File: src/rtl/pic_pkg.sv
// Shared types and constants for the PIC cascade-bus controller.
package pic_pkg;

   typedef enum logic [1:0] {
      ST_IDLE  = 2'd0,
      ST_PULSE = 2'd1,
      ST_GAP   = 2'd2
   } inta_state_e;

   localparam logic [7:0] CALL_OPCODE = 8'hCD;
   localparam int         NP_8080     = 3;
   localparam int         NP_8086     = 2;

   // Number of INTA pulses that make up one acknowledge sequence.
   function automatic logic [1:0] np_of(input logic upm);
      return upm ? 2'(NP_8086) : 2'(NP_8080);
   endfunction

endpackage

File: src/rtl/pic_cascade_ctrl_if.sv
// Bundle of control-logic, priority-resolver, CAS and data-bus-buffer signals
// seen by the cascade controller. The slave modport is the controller side.
interface pic_cascade_ctrl_if #(
   parameter int CAS_W = 3
);
   logic                  SNGL;
   logic                  SP_EN;
   logic                  UPM;
   logic [2**CAS_W-1:0]   ICW3;
   logic                  INTA;
   logic                  irq_valid;
   logic [CAS_W-1:0]      irq_level;
   logic [CAS_W-1:0]      CAS_in;
   logic [CAS_W-1:0]      CAS_out;
   logic                  CAS_oe;
   logic [CAS_W-1:0]      ack_level;
   logic                  opcode_en;
   logic                  vec_en;
   logic                  seq_done;
   logic                  seq_abort;

   modport master (
      output SNGL, SP_EN, UPM, ICW3, INTA, irq_valid, irq_level, CAS_in,
      input  CAS_out, CAS_oe, ack_level, opcode_en, vec_en, seq_done, seq_abort
   );

   modport slave (
      input  SNGL, SP_EN, UPM, ICW3, INTA, irq_valid, irq_level, CAS_in,
      output CAS_out, CAS_oe, ack_level, opcode_en, vec_en, seq_done, seq_abort
   );

endinterface

File: src/rtl/pic_inta_seq.sv
// INTA pulse sequencer: edge detection, IDLE/PULSE/GAP state machine,
// pulse index and inter-pulse gap timer.
import pic_pkg::*;

module pic_inta_seq #(
   parameter int GAP_TIMEOUT = 64
) (
   input  logic       clk,
   input  logic       rst,
   input  logic       inta_i,
   input  logic       upm_i,
   output logic       in_pulse_o,
   output logic [1:0] idx_o,
   output logic       seq_done_o,
   output logic       seq_abort_o
);

   localparam int TW = $clog2(GAP_TIMEOUT + 1);

   inta_state_e   state_q;
   logic          inta_q;
   logic          inPulse_q;
   logic          seqDone_q;
   logic          seqAbort_q;
   logic [1:0]    idx_q;
   logic [1:0]    np_q;
   logic [TW-1:0] timer_q;
   logic          leadEdge;
   logic          trailEdge;

   assign leadEdge  = inta_q & ~inta_i;
   assign trailEdge = ~inta_q & inta_i;

   // Sequence state machine; the pulse count is frozen at the first leading
   // edge so a UPM change mid-sequence only affects the next sequence.
   always_ff @(posedge clk) begin
      if (rst) begin
         state_q    <= ST_IDLE;
         inta_q     <= 1'b1;
         inPulse_q  <= 1'b0;
         seqDone_q  <= 1'b0;
         seqAbort_q <= 1'b0;
         idx_q      <= 2'd0;
         np_q       <= 2'd0;
         timer_q    <= '0;
      end else begin
         inta_q     <= inta_i;
         seqDone_q  <= 1'b0;
         seqAbort_q <= 1'b0;
         case (state_q)
            ST_IDLE: begin
               if (leadEdge) begin
                  state_q   <= ST_PULSE;
                  inPulse_q <= 1'b1;
                  idx_q     <= 2'd1;
                  np_q      <= np_of(upm_i);
               end
            end
            ST_PULSE: begin
               if (trailEdge) begin
                  inPulse_q <= 1'b0;
                  if (idx_q == np_q) begin
                     state_q   <= ST_IDLE;
                     idx_q     <= 2'd0;
                     seqDone_q <= 1'b1;
                  end else begin
                     state_q <= ST_GAP;
                     timer_q <= '0;
                  end
               end
            end
            ST_GAP: begin
               if (leadEdge) begin
                  state_q   <= ST_PULSE;
                  inPulse_q <= 1'b1;
                  idx_q     <= idx_q + 2'd1;
               end else if (timer_q == TW'(GAP_TIMEOUT)) begin
                  state_q    <= ST_IDLE;
                  idx_q      <= 2'd0;
                  seqAbort_q <= 1'b1;
               end else begin
                  timer_q <= timer_q + 1'b1;
               end
            end
            default: begin
               state_q   <= ST_IDLE;
               inPulse_q <= 1'b0;
               idx_q     <= 2'd0;
            end
         endcase
      end
   end

   assign in_pulse_o  = inPulse_q;
   assign idx_o       = idx_q;
   assign seq_done_o  = seqDone_q;
   assign seq_abort_o = seqAbort_q;

endmodule

File: src/rtl/pic_cascade_ctrl.sv
// PIC cascade-bus controller: latches role and level for each acknowledge
// sequence, drives or decodes the CAS bus and gates the data-bus buffer.
import pic_pkg::*;

module pic_cascade_ctrl #(
   parameter int CAS_W       = 3,
   parameter int GAP_TIMEOUT = 64
) (
   input logic              clk,
   input logic              rst,
   pic_cascade_ctrl_if.slave bus
);

   logic             inPulse;
   logic [1:0]       idx;
   logic             seqDone;
   logic             seqAbort;

   logic             seqActive_q;
   logic             sngl_q;
   logic             master_q;
   logic             upm_q;
   logic             casc_q;
   logic [CAS_W-1:0] level_q;
   logic [CAS_W-1:0] slaveId_q;
   logic             sel_q;
   logic [CAS_W-1:0] casOut_q;
   logic             casOe_q;
   logic             opcodeEn_q;
   logic             vecEn_q;
   logic             seqDone_q;
   logic             seqAbort_q;

   logic             startNow;
   logic             seqLive;
   logic             effSngl;
   logic             effMaster;
   logic             effSlave;
   logic             effUpm;
   logic             effCasc;
   logic [CAS_W-1:0] effLevel;
   logic [CAS_W-1:0] effId;
   logic             sel_d;
   logic [CAS_W-1:0] casOut_d;
   logic             casOe_d;
   logic             opcodeEn_d;
   logic             vecEn_d;

   pic_inta_seq #(
      .GAP_TIMEOUT (GAP_TIMEOUT)
   ) uSeq (
      .clk         (clk),
      .rst         (rst),
      .inta_i      (bus.INTA),
      .upm_i       (bus.UPM),
      .in_pulse_o  (inPulse),
      .idx_o       (idx),
      .seq_done_o  (seqDone),
      .seq_abort_o (seqAbort)
   );

   // On the first cycle of a sequence the live inputs are used directly so the
   // outputs for pulse 1 are not delayed by the role latches.
   always_comb begin
      startNow  = inPulse & ~seqActive_q;
      effSngl   = sngl_q;
      effMaster = master_q;
      effUpm    = upm_q;
      effLevel  = level_q;
      effCasc   = casc_q;
      effId     = slaveId_q;
      if (startNow) begin
         effSngl   = bus.SNGL;
         effMaster = ~bus.SNGL & bus.SP_EN;
         effUpm    = bus.UPM;
         effLevel  = bus.irq_valid ? bus.irq_level : '1;
         effCasc   = bus.ICW3[effLevel];
         effId     = bus.ICW3[CAS_W-1:0];
      end
      effSlave = ~effSngl & ~effMaster;
      seqLive  = (startNow | seqActive_q) & ~seqDone & ~seqAbort;

      sel_d = 1'b0;
      if (seqLive && effSlave) begin
         sel_d = (inPulse && idx == 2'd1) ? (bus.CAS_in == effId) : sel_q;
      end

      casOe_d    = seqLive & effMaster & effCasc;
      casOut_d   = casOe_d ? effLevel : '0;
      opcodeEn_d = seqLive & inPulse & (idx == 2'd1) & ~effUpm & ~effSlave;
      vecEn_d    = seqLive & inPulse & (idx >= 2'd2) &
                   (effSngl | (effMaster & ~effCasc) | (effSlave & sel_q));
   end

   // Role latches and registered outputs; everything returns to idle values
   // on reset, even mid-sequence.
   always_ff @(posedge clk) begin
      if (rst) begin
         seqActive_q <= 1'b0;
         sngl_q      <= 1'b0;
         master_q    <= 1'b0;
         upm_q       <= 1'b0;
         casc_q      <= 1'b0;
         level_q     <= '0;
         slaveId_q   <= '0;
         sel_q       <= 1'b0;
         casOut_q    <= '0;
         casOe_q     <= 1'b0;
         opcodeEn_q  <= 1'b0;
         vecEn_q     <= 1'b0;
         seqDone_q   <= 1'b0;
         seqAbort_q  <= 1'b0;
      end else begin
         seqActive_q <= seqLive;
         if (startNow) begin
            sngl_q    <= effSngl;
            master_q  <= effMaster;
            upm_q     <= effUpm;
            casc_q    <= effCasc;
            level_q   <= effLevel;
            slaveId_q <= effId;
         end
         sel_q      <= sel_d;
         casOut_q   <= casOut_d;
         casOe_q    <= casOe_d;
         opcodeEn_q <= opcodeEn_d;
         vecEn_q    <= vecEn_d;
         seqDone_q  <= seqDone;
         seqAbort_q <= seqAbort;
      end
   end

   assign bus.CAS_out   = casOut_q;
   assign bus.CAS_oe    = casOe_q;
   assign bus.ack_level = level_q;
   assign bus.opcode_en = opcodeEn_q;
   assign bus.vec_en    = vecEn_q;
   assign bus.seq_done  = seqDone_q;
   assign bus.seq_abort = seqAbort_q;

endmodule
File: src/flat_wrapper.sv
// flat-port wrapper written by rule: the top's interface ports become plain ports
module pic_cascade_ctrl_flat 
#(
   parameter int CAS_W       = 3,
   parameter int GAP_TIMEOUT = 64
)
  (clk, rst, bus_SNGL, bus_SP_EN, bus_UPM, bus_ICW3, bus_INTA, bus_irq_valid, bus_irq_level, bus_CAS_in, bus_CAS_out, bus_CAS_oe, bus_ack_level, bus_opcode_en, bus_vec_en, bus_seq_done, bus_seq_abort);
  pic_cascade_ctrl_if #(.CAS_W(CAS_W)) bus_i ();
  input logic clk;
  input logic rst;
  input wire logic [$bits(bus_i.SNGL)-1:0] bus_SNGL;
  input wire logic [$bits(bus_i.SP_EN)-1:0] bus_SP_EN;
  input wire logic [$bits(bus_i.UPM)-1:0] bus_UPM;
  input wire logic [$bits(bus_i.ICW3)-1:0] bus_ICW3;
  input wire logic [$bits(bus_i.INTA)-1:0] bus_INTA;
  input wire logic [$bits(bus_i.irq_valid)-1:0] bus_irq_valid;
  input wire logic [$bits(bus_i.irq_level)-1:0] bus_irq_level;
  input wire logic [$bits(bus_i.CAS_in)-1:0] bus_CAS_in;
  output wire logic [$bits(bus_i.CAS_out)-1:0] bus_CAS_out;
  output wire logic [$bits(bus_i.CAS_oe)-1:0] bus_CAS_oe;
  output wire logic [$bits(bus_i.ack_level)-1:0] bus_ack_level;
  output wire logic [$bits(bus_i.opcode_en)-1:0] bus_opcode_en;
  output wire logic [$bits(bus_i.vec_en)-1:0] bus_vec_en;
  output wire logic [$bits(bus_i.seq_done)-1:0] bus_seq_done;
  output wire logic [$bits(bus_i.seq_abort)-1:0] bus_seq_abort;
  assign bus_i.SNGL = bus_SNGL;
  assign bus_i.SP_EN = bus_SP_EN;
  assign bus_i.UPM = bus_UPM;
  assign bus_i.ICW3 = bus_ICW3;
  assign bus_i.INTA = bus_INTA;
  assign bus_i.irq_valid = bus_irq_valid;
  assign bus_i.irq_level = bus_irq_level;
  assign bus_i.CAS_in = bus_CAS_in;
  assign bus_CAS_out = bus_i.CAS_out;
  assign bus_CAS_oe = bus_i.CAS_oe;
  assign bus_ack_level = bus_i.ack_level;
  assign bus_opcode_en = bus_i.opcode_en;
  assign bus_vec_en = bus_i.vec_en;
  assign bus_seq_done = bus_i.seq_done;
  assign bus_seq_abort = bus_i.seq_abort;
  pic_cascade_ctrl #(.CAS_W(CAS_W), .GAP_TIMEOUT(GAP_TIMEOUT)) u_core (.clk(clk), .rst(rst), .bus(bus_i));
endmodule
File: config.mk
export PLATFORM = ihp-sg13g2
export DESIGN_NAME = pic_cascade_ctrl_flat
export DESIGN_NICKNAME = d
export VERILOG_FILES = /design/src/rtl/pic_pkg.sv /design/src/rtl/pic_cascade_ctrl_if.sv /design/src/rtl/pic_inta_seq.sv /design/src/rtl/pic_cascade_ctrl.sv /design/src/flat_wrapper.sv
export SDC_FILE = /design/constraint.sdc
export NUM_CORES = 1
export LEC_CHECK = 0
export BUFFER_PORTS_ARGS = -buffer_cell sg13g2_buf_1
export CAP_MARGIN = 20
export CORE_AREA = 20 20 106 109
export CTS_BUF_LIST = sg13g2_buf_4
export CTS_CLUSTER_DIAMETER = 40
export CTS_CLUSTER_SIZE = 4
export DETAILED_ROUTE_END_ITERATION = 12
export DIE_AREA = 0 0 126 129
export PLACE_DENSITY = 0.71
export SYNTH_ARGS = -nofsm -noshare
export SYNTH_HDL_FRONTEND = slang
export SYNTH_SLANG_ARGS = --single-unit
export TNS_END_PERCENT = 1
File: constraint.sdc
create_clock -name clk -period 1.4 [get_ports clk]
set_input_delay 0.28 -clock clk [delete_from_list [all_inputs] [get_ports clk]]
set_output_delay 0.28 -clock clk [all_outputs]
set_load 0.03 [all_outputs]
* Yosys cells after proc, flatten, opt, wreduce, memory -nomap -nowiden
Cells that the tools add are included.
** Cells by class
- Add/subtract/negate cells :: 2
- Magnitude comparators :: 2
- Equality and inequality tests :: 14
- Multiplexer cells :: 30
- Bitwise operators :: 36
- Reduce and logical (&&, ||, !) cells :: 14
** Operator list (number)
- 2-to-1 mux 7 bit :: 4
- bitwise AND 1 bit :: 17
- 2-to-1 mux 2 bit :: 8
- NOT 1 bit :: 16
- one-hot mux 7 bit (2 select lines) :: 1
- inequality test 2 bit (second input constant) :: 6
- one-hot mux 2 bit (3 select lines) :: 2
- 2-to-1 mux 1 bit :: 10
- 2-to-1 mux 3 bit :: 3
- adder 7 x 1 -> 7 bit (second input constant) :: 1
- equality test 7 bit (second input constant) :: 1
- OR reduction 2 bit :: 3
- OR reduction 3 bit :: 2
- AND reduction 5 bit :: 1
- equality test 2 x 1 -> 1 bit (second input constant) :: 2
- less-than comparator 3 x 4 -> 1 bit (second input constant) :: 1
- AND reduction 2 bit :: 2
- AND reduction 4 bit :: 1
- binary-select mux 1 bit (select 3 bit) :: 1
- equality test 3 bit :: 1
- inequality test 3 bit (second input constant) :: 1
- bitwise OR 1 bit :: 3
- AND reduction 3 bit :: 1
- adder 2 x 1 -> 2 bit (second input constant) :: 1
- 8 further kinds :: 9
** Storage, ports and cells
- Flip-flop bits (word level) :: 37
- Input port bits :: 21
- Output and inout port bits :: 11
- Logic and storage cells :: 120

* Logic depth before layout (Yosys ltp)
Gate-level depths: netlist of run 1.
- Word-level depth :: 9
- Mapped depth :: 6
- Depth with buffers taken out :: 5

* Cells and area by module
From an unflattened synthesis of run 1, not the netlist that was laid out.
** Second synthesis, totals
- Cells, all modules :: 223
- Area total of the unflattened synthesis :: 3566.9 sq um
** By module, submodules not included
- pic_cascade_ctrl :: times used 1, cells each 125, area each 1970.3 sq um, seq. area each 979.8 sq um
- pic_inta_seq :: times used 1, cells each 98, area each 1596.6 sq um, seq. area each 832.8 sq um

* Worst setup path after synthesis of run 1
OpenSTA, ideal clock, no wires.
- Path kind :: input to register
- Start point :: input port bus_irq_level[2]
- End point :: register u_core.casc_q
- Arrival :: 1.013 ns
- Required time :: 1.276 ns
- Slack :: 0.263 ns
- Stages :: 6
- Cells stage by stage :: buf_8 mux2_1 a221oi_1 a221oi_1 a221oi_1 nor2_1
** On the way
- Word-level cells in the longest chain between the ends :: 4
** Ends and longest elaborated chain
- from (decl) :: RTL line flat_wrapper.sv:17 : input wire logic [$bits(bus_i.irq_level)-1:0] bus_irq_level;
- 2-to-1 mux 3 bit :: RTL line pic_cascade_ctrl.sv:76 : effLevel = bus.irq_valid ? bus.irq_level : '1;
- binary-select mux 1 bit (select 3 bit) :: RTL line pic_cascade_ctrl.sv:77 : effCasc = bus.ICW3[effLevel];
- 2-to-1 mux 1 bit (implied by the code) :: RTL line pic_cascade_ctrl.sv:77
- 2-to-1 mux 1 bit :: RTL line pic_cascade_ctrl.sv:72 : if (startNow) begin
- to (signal assigned) :: RTL line pic_cascade_ctrl.sv:119 : casc_q <= effCasc;
- to (decl) :: RTL line pic_cascade_ctrl.sv:23 : logic casc_q;
No other way between the ends. The select of a mux whose other input is x is not followed.
A chain may end at the register's enable or synchronous reset.

* Final worst setup path of run 1
- Start point :: register u_core.uSeq.idx_q[0], in the netlist u_core.uSeq.idx_o[0]
- End point :: register u_core.uSeq.timer_q[1]
** On the way
- Word-level cells in the longest chain between the ends :: 3
** Ends and longest elaborated chain
- from (decl) :: RTL line pic_inta_seq.sv:25 : logic [1:0] idx_q;
- from (signal assigned) :: RTL line pic_inta_seq.sv:76 : idx_q <= idx_q + 2'd1;
- equality test 2 bit :: RTL line pic_inta_seq.sv:62 : if (idx_q == np_q) begin
- inequality test 2 bit (no line)
- AND reduction 5 bit (no line)
- to (signal assigned) :: RTL line pic_inta_seq.sv:82 : timer_q <= timer_q + 1'b1;
- to (decl) :: RTL line pic_inta_seq.sv:27 : logic [TW-1:0] timer_q;
No other way between the ends.

==> run metrics, run 1 <==
Seq/Total Area, Yosys=0.5100; pwr dens=just over 500 mW/mm^2; Worst-Skew Late Latency=between 200 and 250 ps; I/O Pins=32; maxcap violations=0; setup tns final=0 ps; post-synthesis mux area share=0.02603; clock sinks=37; Area growth syn-to-layout=18.48%; DRC=0; GPL Wtd Cong=roughly 0.48; Synth Register Bits=37; number of CTS-inserted buffers=9; critical-path cell list=xnor2_1, nand2_1, a22oi_1, mux2_1, a21oi_1; Hold Slack=between 200 and 300 ps; Slew Limit Headroom=0.8954; FF-to-FF setup slack=between 200 and 300 ps; first-pass iteration count of the detailed router=4; skew final=roughly 6.7 ps; Worst Setup Path Type=reg -> reg; Worst Hold Endpoint=u_core.sngl_q; largest net degree at the start of global routing=9; reg2reg start=u_core.uSeq.idx_o[0]; CP Buf/Inv Count=0; simple-gate share of the synthesized area=0.2864; WL Metal3=around 2500 um; # setup viols final=0; Netlist cell types=31; Pleak=197.8 nW; share of cells above drive strength 1=0.04262; CP required=1500 ps; CTS tree=built; Resized Gates After CTS=0; PortBufs=31; Hold Path Class=in -> reg; WHS Path Cells=3; Vias/cell=5.236; main combinational cell family by area after synthesis=simple AND/OR/NAND/NOR gates; final cell count without fillers=between 300 and 400; placed cells=293; RSZ-0062 raised after global routing=no; Congestion Overflow GR=0; CP delay by family, top=compound AO/OA/AOI/OAI gates; P_sw=~0.38 mW; full die area=0.01625 mm^2; CP peak stage delay=roughly 240 ps; Cell Area, Synth=between 0.003 and 0.004 mm^2; Layout Nets=325; placed cell areas=around 0.004 mm^2; Combinational Power Share=0.086; DRT Wirelength=roughly 6000 um; Least-Margin Pin Slew=around 260 ps; post-layout min period=approximately 1100 ps; crit path max fanout=6; vias in the first global route=about 1.6k; layout filler cell count=slightly below 400; wl on Metal2=around 3400 um; drt wl/cell=between 15 and 20 um; remaining antenna violation count=0; fin util=0.5927; FF-to-FF End=u_core.uSeq.timer_q[1]; R2R depth=5; clk buf depth=2; Slew Viols, Final=0; cell count after synthesis=220; Compound-Gate Fraction of Synth Area=0.1133; xor/xnor cell area share of the yosys netlist=0.02859; final worst slack=~250 ps; Clock power frac=0.226; sequential share of power=0.689; synth warn=1; first-pass GRT wire length=9756 um; Tapcells=0; CP endpoint kind=flop; Setup Fix Bufs, Post-CTS=0; cts hold-fix bufs=0; CP max-delay cell=dfrbpq_1; P_int=roughly 1.8 mW; post-layout instance area=between 0.004 and 0.005 mm^2; antenna violations before repair=0; drt initial violations=88; CTS root buf=buf_4; Die W=126 um; max frequency=roughly 870 MHz; startpoint types=flop; Hold Startpoint=bus_SNGL; Rows=22; core box area=about 0.0071 mm^2; Clock Pin Slew Worst Setup and Hold Paths=40 ps; Worst VDD drop=about 4000 uV; Final Hold Viols=0; Initial Util=0.5003; DR vias=1597; Overall Power=approximately 2.2 mW; switching share of total power=0.1737; Metal4 Wirelength=approximately 200 um; gr usage total=0.05503; Setup WS pre-CTS=roughly 44 ps; H-tree depth=3; synthesized area per cell=16.16 um^2; Ant. Diodes=0; DP HPWL=4958 um; crit path DAT=around 1200 ps; status=completed; die height=approximately 130 um; max-fanout violation count=0; Tcrit/Tclk final=0.8194
==> cell usage after synthesis, drive strengths merged <==
cell,count,area share
a21o,4,0.014
a21oi,19,0.050
a221oi,5,0.020
a22oi,1,0.0031
and2,3,0.0077
and3,2,0.0071
buf,7,0.020
dfrbpq,37,0.51
inv,9,0.014
mux2,5,0.026
nand2,25,0.051
nand2b,8,0.020
nand3,9,0.023
nand3b,2,0.0071
nand4,2,0.0061
nor2,20,0.041
nor2b,14,0.036
nor3,16,0.041
nor4,4,0.015
o21ai,10,0.026
or2,5,0.013
or3,5,0.018
tiehi,1,0.0020
xnor2,6,0.025
xor2,1,0.0041
==> how the worst max path moves through the flow <==
stage	slack, ps	start	endpoint	cells after the start
6_report	250	u_core.uSeq.idx_o[0]	u_core.uSeq.timer_q[1]	5
5_1_grt	110	u_core.uSeq.state_q[0]	u_core.uSeq.timer_q[3]	6
4_1_cts	240	u_core.uSeq.timer_q[0]	u_core.uSeq.timer_q[1]	5
3_5_place_dp	40	bus_irq_level[2]	u_core.bus.CAS_oe	6
3_3_place_gp	110	bus_irq_level[2]	u_core.casc_q	6
2_1_floorplan	260	bus_irq_level[2]	u_core.casc_q	6
==> cells in the final DEF (no fill, tap or decap) <==
cell,instances
or3_1,4
nand3_1,9
or2_1,5
nor2_1,20
nor4_2,1
nor4_1,3
or3_2,1
xor2_1,1
tiehi,37
o21ai_1,10
nor3_1,16
inv_1,12
a221oi_1,5
nand2b_1,8
nor2b_1,14
and3_1,2
xnor2_1,6
buf_4,9
nand4_1,2
dfrbpq_1,37
nand2_1,25
mux2_2,1
a22oi_1,1
a21oi_2,1
a21o_1,4
buf_1,44
and2_1,3
mux2_1,4
a21oi_1,18
nand3b_1,2
==> power by group through the flow <==
stage	sequential [mW]	clock [mW]	combinational, mW
after global placement	1.51	0	0.182
after detailed placement	1.51	0	0.184
after floorplan	1.51	0	0.123
after CTS	1.49	0.505	0.185
final	1.49	0.488	0.185
after global routing	1.49	0.544	0.208
==> layout make-up <==
| class | instances | area, um^2 | area share |
|---|---|---|---|
| Sequential cell | 37 | 1813 | 0.4304 |
| Inverter | 9 | 48.99 | 0.01163 |
| Timing Repair Buffer | 44 | 319.3 | 0.07583 |
| Clock inverter | 3 | 16.33 | 0.003878 |
| Tie cell | 37 | 268.5 | 0.06377 |
| Clock buffer | 9 | 130.6 | 0.03102 |
| Multi-Input combinational cell | 166 | 1615 | 0.3835 |
==> metal layers <==
metal / GRT usage / part of all wire / up-vias
Metal1: - / - / 917
Metal2: 0.1506 / 0.56 / 652
Metal3: 0.07934 / 0.41 / 28
Metal4: 0.0002994 / 0.032 / 0
Metal5: 0 / 0 / -
==> flip-flops by register name (all words and copies together) (netlist names), 2 cells and up <==
name,flops
u_core.slaveId_q,3
u_core.uSeq.idx_o,2
u_core.uSeq.state_q,2
u_core.bus.CAS_out,3
u_core.uSeq.np_q,2
u_core.bus.ack_level,3
u_core.uSeq.timer_q,7
==> cells by family after synthesis <==
kind of cell	Yosys count
and+or+nand+nor	115
AOI/OAI and AO/OA	39
DFF	37
buffers and inverters	16
xor gates and xnor gates	7
muxes	5
other	1
==> worst min-delay path: stages <==
cell     delay (ps)
buf_1            70
nand2_1          40
a21oi_1          50
No activity file was read; power rests on OpenSTA's default activity.
==> run 2: changes to the inputs <==
- PLACE_DENSITY: 0.71 -> 0.74
- clock period: 1.4 -> 1.01 ns (I/O delays scaled with it)
==> run 2 against run 1 <==
The flow now finishes with violations (negative setup slack). Via count increased by 11%. Sequential share of layout area decreased by 3.9 points. Utilization increased by 6.0 points. Sequential cell count unchanged. Power increased by 40%. Global-route usage increased by 0.35 points. Final cell count increased by 13%. Routed wire length increased by 6.9%. Sequential power increased by 38%. Worst hold slack got worse by 70 ps.
==> run metrics, run 2 (same netlist as run 1, synthesis figures left out) <==
post-layout min period=1054 ps (was 1147 ps); drt initial violations=81 (was 88); WHS Path Cells=3 (unchanged); drt wl/cell=18.81 um (was 19.96 um); CP peak stage delay=200 ps (was 240 ps); CP Buf/Inv Count=1 (was 0); critical-path cell list=xnor2_1, nand2_2, buf_1, o21ai_1, a21o_1, mux2_1 (was xnor2_1, nand2_1, a22oi_1, mux2_1, a21oi_1); RSZ-0062 raised after global routing=yes (was no); Ant. Diodes=0 (unchanged); status=complete, but fails checks (was completed); Tcrit/Tclk final=1.043 (was 0.8194); CP endpoint kind=flop (unchanged); cts hold-fix bufs=0 (unchanged); max FFs per register=7 (unchanged); Slew Limit Headroom=0.8951 (was 0.8954); first-pass GRT wire length=10560 um (was 9756 um); Initial Util=0.5003 (unchanged); max frequency=949.1 MHz (was 871.7 MHz); P_int=2.516 mW (was 1.787 mW); Setup Fix Bufs, Post-CTS=0 (unchanged); Hold Slack=190.5 ps (was 260.9 ps); Least-Margin Pin Slew=263.1 ps (was 262.3 ps); Congestion Overflow GR=0 (unchanged); Worst-Skew Late Latency=220 ps (about the same); H-tree depth=3 (unchanged); Vias/cell=5.121 (was 5.236); DR vias=1772 (was 1597); Tapcells=0 (unchanged); remaining antenna violation count=0 (unchanged); crit path DAT=1160 ps (was 1240 ps); Die W=126 um (unchanged); DRT Wirelength=6507 um (was 6089 um); Metal4 Wirelength=84 um (was 196 um); register with the most flip-flops=u_core.uSeq.timer_q (unchanged); failing checks=negative setup slack; R2R depth=6 (was 5); Final Hold Viols=0 (unchanged); GPL Wtd Cong=0.4666 (was 0.4798); vias in the first global route=1894 (was 1645); Combinational Power Share=0.105 (was 0.086); share of cells above drive strength 1=0.1156 (was 0.04262); I/O Pins=32 (unchanged); Layout Nets=366 (was 325); CP max-delay cell=dfrbpq_1 (unchanged); Slew Viols, Final=0 (unchanged); DP HPWL=5136 um (was 4958 um); startpoint types=flop (unchanged); crit path max fanout=3 (was 6); switching share of total power=0.1715 (was 0.1737); most frequent cells in the layout=74 x buf_1, 37 x tiehi, 35 x dfrbpq_1 (was 44 x buf_1, 37 x dfrbpq_1, 37 x tiehi); max-fanout violation count=0 (unchanged); pwr dens=655.1 mW/mm^2 (was 513.7 mW/mm^2); DRC=0 (unchanged); # setup viols final=3 (was 0); Clock power frac=0.216 (was 0.226); Pleak=165.7 nW (was 197.8 nW); WL Metal3=2504 um (was 2492 um); CP required=1120 ps (was 1500 ps); gr usage total=0.05852 (was 0.05503); skew final=2.121 ps (was 6.710 ps); clk buf depth=2 (unchanged); Setup WS pre-CTS=-177.1 ps (was 44.43 ps); sequential share of power=0.679 (was 0.689); CP delay by family, top=compound AO/OA/AOI/OAI gates (unchanged); FF-to-FF setup slack=-40 ps (was 250 ps); largest net degree at the start of global routing=9 (unchanged); core box area=0.007105 mm^2 (unchanged); placed cell areas=0.004384 mm^2 (was 0.004064 mm^2); Clock Pin Slew Worst Setup and Hold Paths=40 ps (about the same); maxcap violations=0 (unchanged); commonest non-fill, non-tap cell in the layout=buf_1 (unchanged); Critical Path Stages=6 (was 5); first-pass iteration count of the detailed router=4 (unchanged); CTS tree=built (unchanged); Hold Path Class=in -> reg (unchanged); clock sinks=37 (unchanged); final worst slack=-43.68 ps (was 252.9 ps); post-layout instance area=0.004636 mm^2 (was 0.004211 mm^2); full die area=0.01625 mm^2 (unchanged); Worst Setup Path Type=reg -> reg (unchanged); wl on Metal2=3918 um (was 3400 um); Overall Power=3.037 mW (was 2.163 mW); number of CTS-inserted buffers=9 (unchanged); Worst VDD drop=5735 uV (was 4032 uV); Rows=22 (unchanged); die height=129 um (unchanged); P_sw=0.5208 mW (was 0.3757 mW); PortBufs=31 (unchanged); CTS root buf=buf_4 (unchanged); antenna violations before repair=0 (unchanged); Area growth syn-to-layout=30.42% (was 18.48%)
-- run 2: routing by layer --
layer / share of wire / vias to the layer above / GRT usage
Metal1: - / 1002 / -
Metal2: 0.60 / 749 / 0.1590
Metal3: 0.38 / 21 / 0.08505
Metal4: 0.013 / 0 / 0.0005988
Metal5: 0 / - / 0
-- run 2: area by class of cell --
cell class              count  area, um^2
clock buffers               9       130.6
clock inverters             3       16.33
fillers                   411        2469
inverters                   9       48.99
multi-input cells         166        1696
flip-flops and latches     37        1816
tie cells                  37       268.5
repair buffers             85       658.6
-- run 2: power by group through the flow --
stage	Sequential (mW)	Combinational [mW]	Clock (mW)
after global placement	2.08	0.293	0
after CTS	2.06	0.304	0.673
after detailed placement	2.08	0.297	0
after global routing	2.06	0.357	0.729
final	2.06	0.320	0.655
after floorplan	2.09	0.171	0
-- run 2: final timing paths --
path / from / end
max: u_core.uSeq.np_q[0] / u_core.uSeq.idx_o[0]
min: bus_SNGL / u_core.sngl_q
max reg2reg: u_core.uSeq.np_q[0] / u_core.uSeq.idx_o[0]
min reg2reg: u_core.uSeq.seq_abort_o / u_core.bus.seq_abort
-- run 2: what timing repair did --
item,in CTS,in global routing
pin swaps,4,12
setup endpoints to repair,13,16
gates resized for setup,9,14
endpoints found under the hold margin,0,0
-- run 2: stage by stage --
stage / utilization / setup TNS (ps) / std cells
after floorplan: - / -179.7 / 256
after CTS: 0.6440 / -25.63 / 346
after global placement: 0.6170 / -1249 / 334
after global routing: 0.6525 / -788.0 / 346
after detailed placement: 0.6170 / -1622 / 334
final: 0.6525 / -72.68 / 346
-- run 2: tightest hold or removal path: stages --
cell and delay (ps):
buf_1 80, nand2_1 40, a21oi_1 50
==> run 3: changes to the inputs <==
- TNS_END_PERCENT: 1 -> not set
==> run 3 against run 2 <==
The run now ends clean. Clock skew rose by 3.2 ps. Setup slack improved by 49 ps. Maximum frequency rose by 4.9%. Die area did not move. Routed wire length fell by 3.8%. Sequential share of layout area rose by 0.12 points. Non-clock buffer count rose by 4. Register-to-register slack improved by 50 ps. Global-route usage fell by 0.095 points. Final cell count rose by 1.2%. Clock power barely moved. Worst hold slack improved by 8.5 ps.
==> run metrics, run 3 (same netlist as run 1, synthesis figures left out) <==
first-pass iteration count of the detailed router=4 (unchanged); final cell count without fillers=350 (was 346); Combinational Power Share=0.103 (was 0.105); largest net degree at the start of global routing=9 (unchanged); crit path DAT=1110 ps (was 1160 ps); max FFs per register=7 (unchanged); Ant. Diodes=0 (unchanged); Least-Margin Pin Slew=277.0 ps (was 263.1 ps); pwr dens=655.4 mW/mm^2 (was 655.1 mW/mm^2); PortBufs=31 (unchanged); full die area=0.01625 mm^2 (unchanged); most frequent cells in the layout=80 x buf_1, 37 x tiehi, 35 x dfrbpq_1 (was 74 x buf_1, 37 x tiehi, 35 x dfrbpq_1); switching share of total power=0.1697 (was 0.1715); clk buf depth=2 (unchanged); I/O Pins=32 (unchanged); Hold Path Class=in -> reg (unchanged); remaining antenna violation count=0 (unchanged); gr usage total=0.05757 (was 0.05852); post-layout instance area=0.004621 mm^2 (was 0.004636 mm^2); first-pass GRT wire length=10410 um (was 10560 um); RSZ-0062 raised after global routing=yes (unchanged); P_int=2.515 mW (was 2.516 mW); antenna violations before repair=0 (unchanged); Rows=22 (unchanged); Die W=126 um (unchanged); Metal4 Wirelength=141 um (was 84 um); Tapcells=0 (unchanged); highest metal used=Metal4 (unchanged); Overall Power=3.029 mW (was 3.037 mW); Pleak=169.6 nW (was 165.7 nW); Slew Viols, Final=0 (unchanged); wl on Metal2=3633 um (was 3918 um); post-layout min period=1005 ps (was 1054 ps); P_sw=0.5140 mW (was 0.5208 mW); Initial Util=0.5003 (unchanged); GPL Wtd Cong=0.4706 (was 0.4666); CTS root buf=buf_4 (unchanged); number of CTS-inserted buffers=9 (unchanged); DRT Wirelength=6259 um (was 6507 um); Tcrit/Tclk final=0.9949 (was 1.043); Slew Limit Headroom=0.8895 (was 0.8951); max-fanout violation count=0 (unchanged); CP required=1110 ps (was 1120 ps); sequential share of power=0.681 (was 0.679); # setup viols final=0 (was 3); drt initial violations=97 (was 81); DP HPWL=5173 um (was 5136 um); max frequency=995.2 MHz (was 949.1 MHz); placed cells=336 (was 334); core box area=0.007105 mm^2 (unchanged); Final Hold Viols=0 (unchanged); die height=129 um (unchanged); status=completed (was complete, but fails checks); maxcap violations=0 (unchanged); Congestion Overflow GR=0 (unchanged); fin util=0.6504 (was 0.6525); cts hold-fix bufs=0 (unchanged); CTS tree=built (unchanged); startpoint types=flop (unchanged); Hold Slack=199.0 ps (was 190.5 ps); commonest non-fill, non-tap cell in the layout=buf_1 (unchanged); crit path max fanout=6 (was 3); Area growth syn-to-layout=30.02% (was 30.42%); vias in the first global route=1824 (was 1894); WL Metal3=2484 um (was 2504 um); Clock Pin Slew Worst Setup and Hold Paths=40 ps (about the same); Layout Nets=370 (was 366); H-tree depth=3 (unchanged); skew final=5.346 ps (was 2.121 ps); DR vias=1772 (unchanged); clock sinks=37 (unchanged); Worst-Skew Late Latency=230 ps (was 220 ps); placed cell areas=0.004402 mm^2 (was 0.004384 mm^2); share of cells above drive strength 1=0.09429 (was 0.1156); Vias/cell=5.063 (was 5.121); Clock power frac=0.216 (about the same); drt wl/cell=17.88 um (was 18.81 um); CP endpoint kind=flop (unchanged); Worst Setup Path Type=reg -> reg (unchanged); Worst VDD drop=5147 uV (was 5735 uV); register with the most flip-flops=u_core.uSeq.timer_q (unchanged); DRC=0 (unchanged)
run 3: cell types whose count changed in the layout (fill, tap and decap cells not counted), sizes merged:
| cell | previous run | this run |
|---|---|---|
| buf | 94 | 98 |
run 3: area by class of cell:
cell class	instances	area, um^2
clock buffer	9	130.6
multi-input combinational	166	1667
timing repair buffer	89	673.1
sequential	37	1816
tie	37	268.5
fill	390	2484
inverter	9	48.99
clock inverter	3	16.33
run 3: per-layer routing:
layer | vias up | track usage
Metal5 | - | 0
Metal4 | 0 | 0
Metal3 | 35 | 0.08044
Metal2 | 732 | 0.1614
Metal1 | 1005 | -
run 3: worst max-delay path, cell delays in order, from the launching register on:
cell      delay [ps]
dfrbpq_1         240
nand2b_1         120
nor3_1           130
a21oi_2           70
buf_1             90
or3_1            140
a21oi_1           70
run 3: path summary, 6_finish.rpt:
check	start	to	slack (ps)	depth (start not counted)
worst min register to register	u_core.uSeq.seq_done_o	u_core.bus.seq_done	300	1
worst min-delay path	bus_UPM	u_core.uSeq.np_q[0]	200	4
worst max register to register	u_core.uSeq.state_q[1]	u_core.uSeq.timer_q[6]	5	6
worst max-delay path	u_core.uSeq.state_q[1]	u_core.uSeq.timer_q[6]	5	6
run 3: metrics by stage:
step / worst slack [ps] / TNS [ps]
floorplan: -40.91 / -134.2
global placement: -139.2 / -1232
detailed placement: -182.1 / -1692
CTS: 4.029 / 0
global route: -84.80 / -707.6
finish: 5.195 / 0
run 3: repair_timing:
| item | in CTS | in global routing |
|---|---|---|
| endpoints found under the setup margin | 9 | 19 |
| setup buffers | 1 | 1 |
| gates resized for setup | 6 | 9 |
| pin swaps | 5 | 10 |
run 3: power by group through the flow:
stage | combinational (mW) | clock, mW | sequential, mW
3_5_place_dp | 0.297 | 0 | 2.08
5_1_grt | 0.349 | 0.734 | 2.06
3_3_place_gp | 0.291 | 0 | 2.08
4_1_cts | 0.302 | 0.681 | 2.06
2_1_floorplan | 0.174 | 0 | 2.09
6_report | 0.313 | 0.655 | 2.06
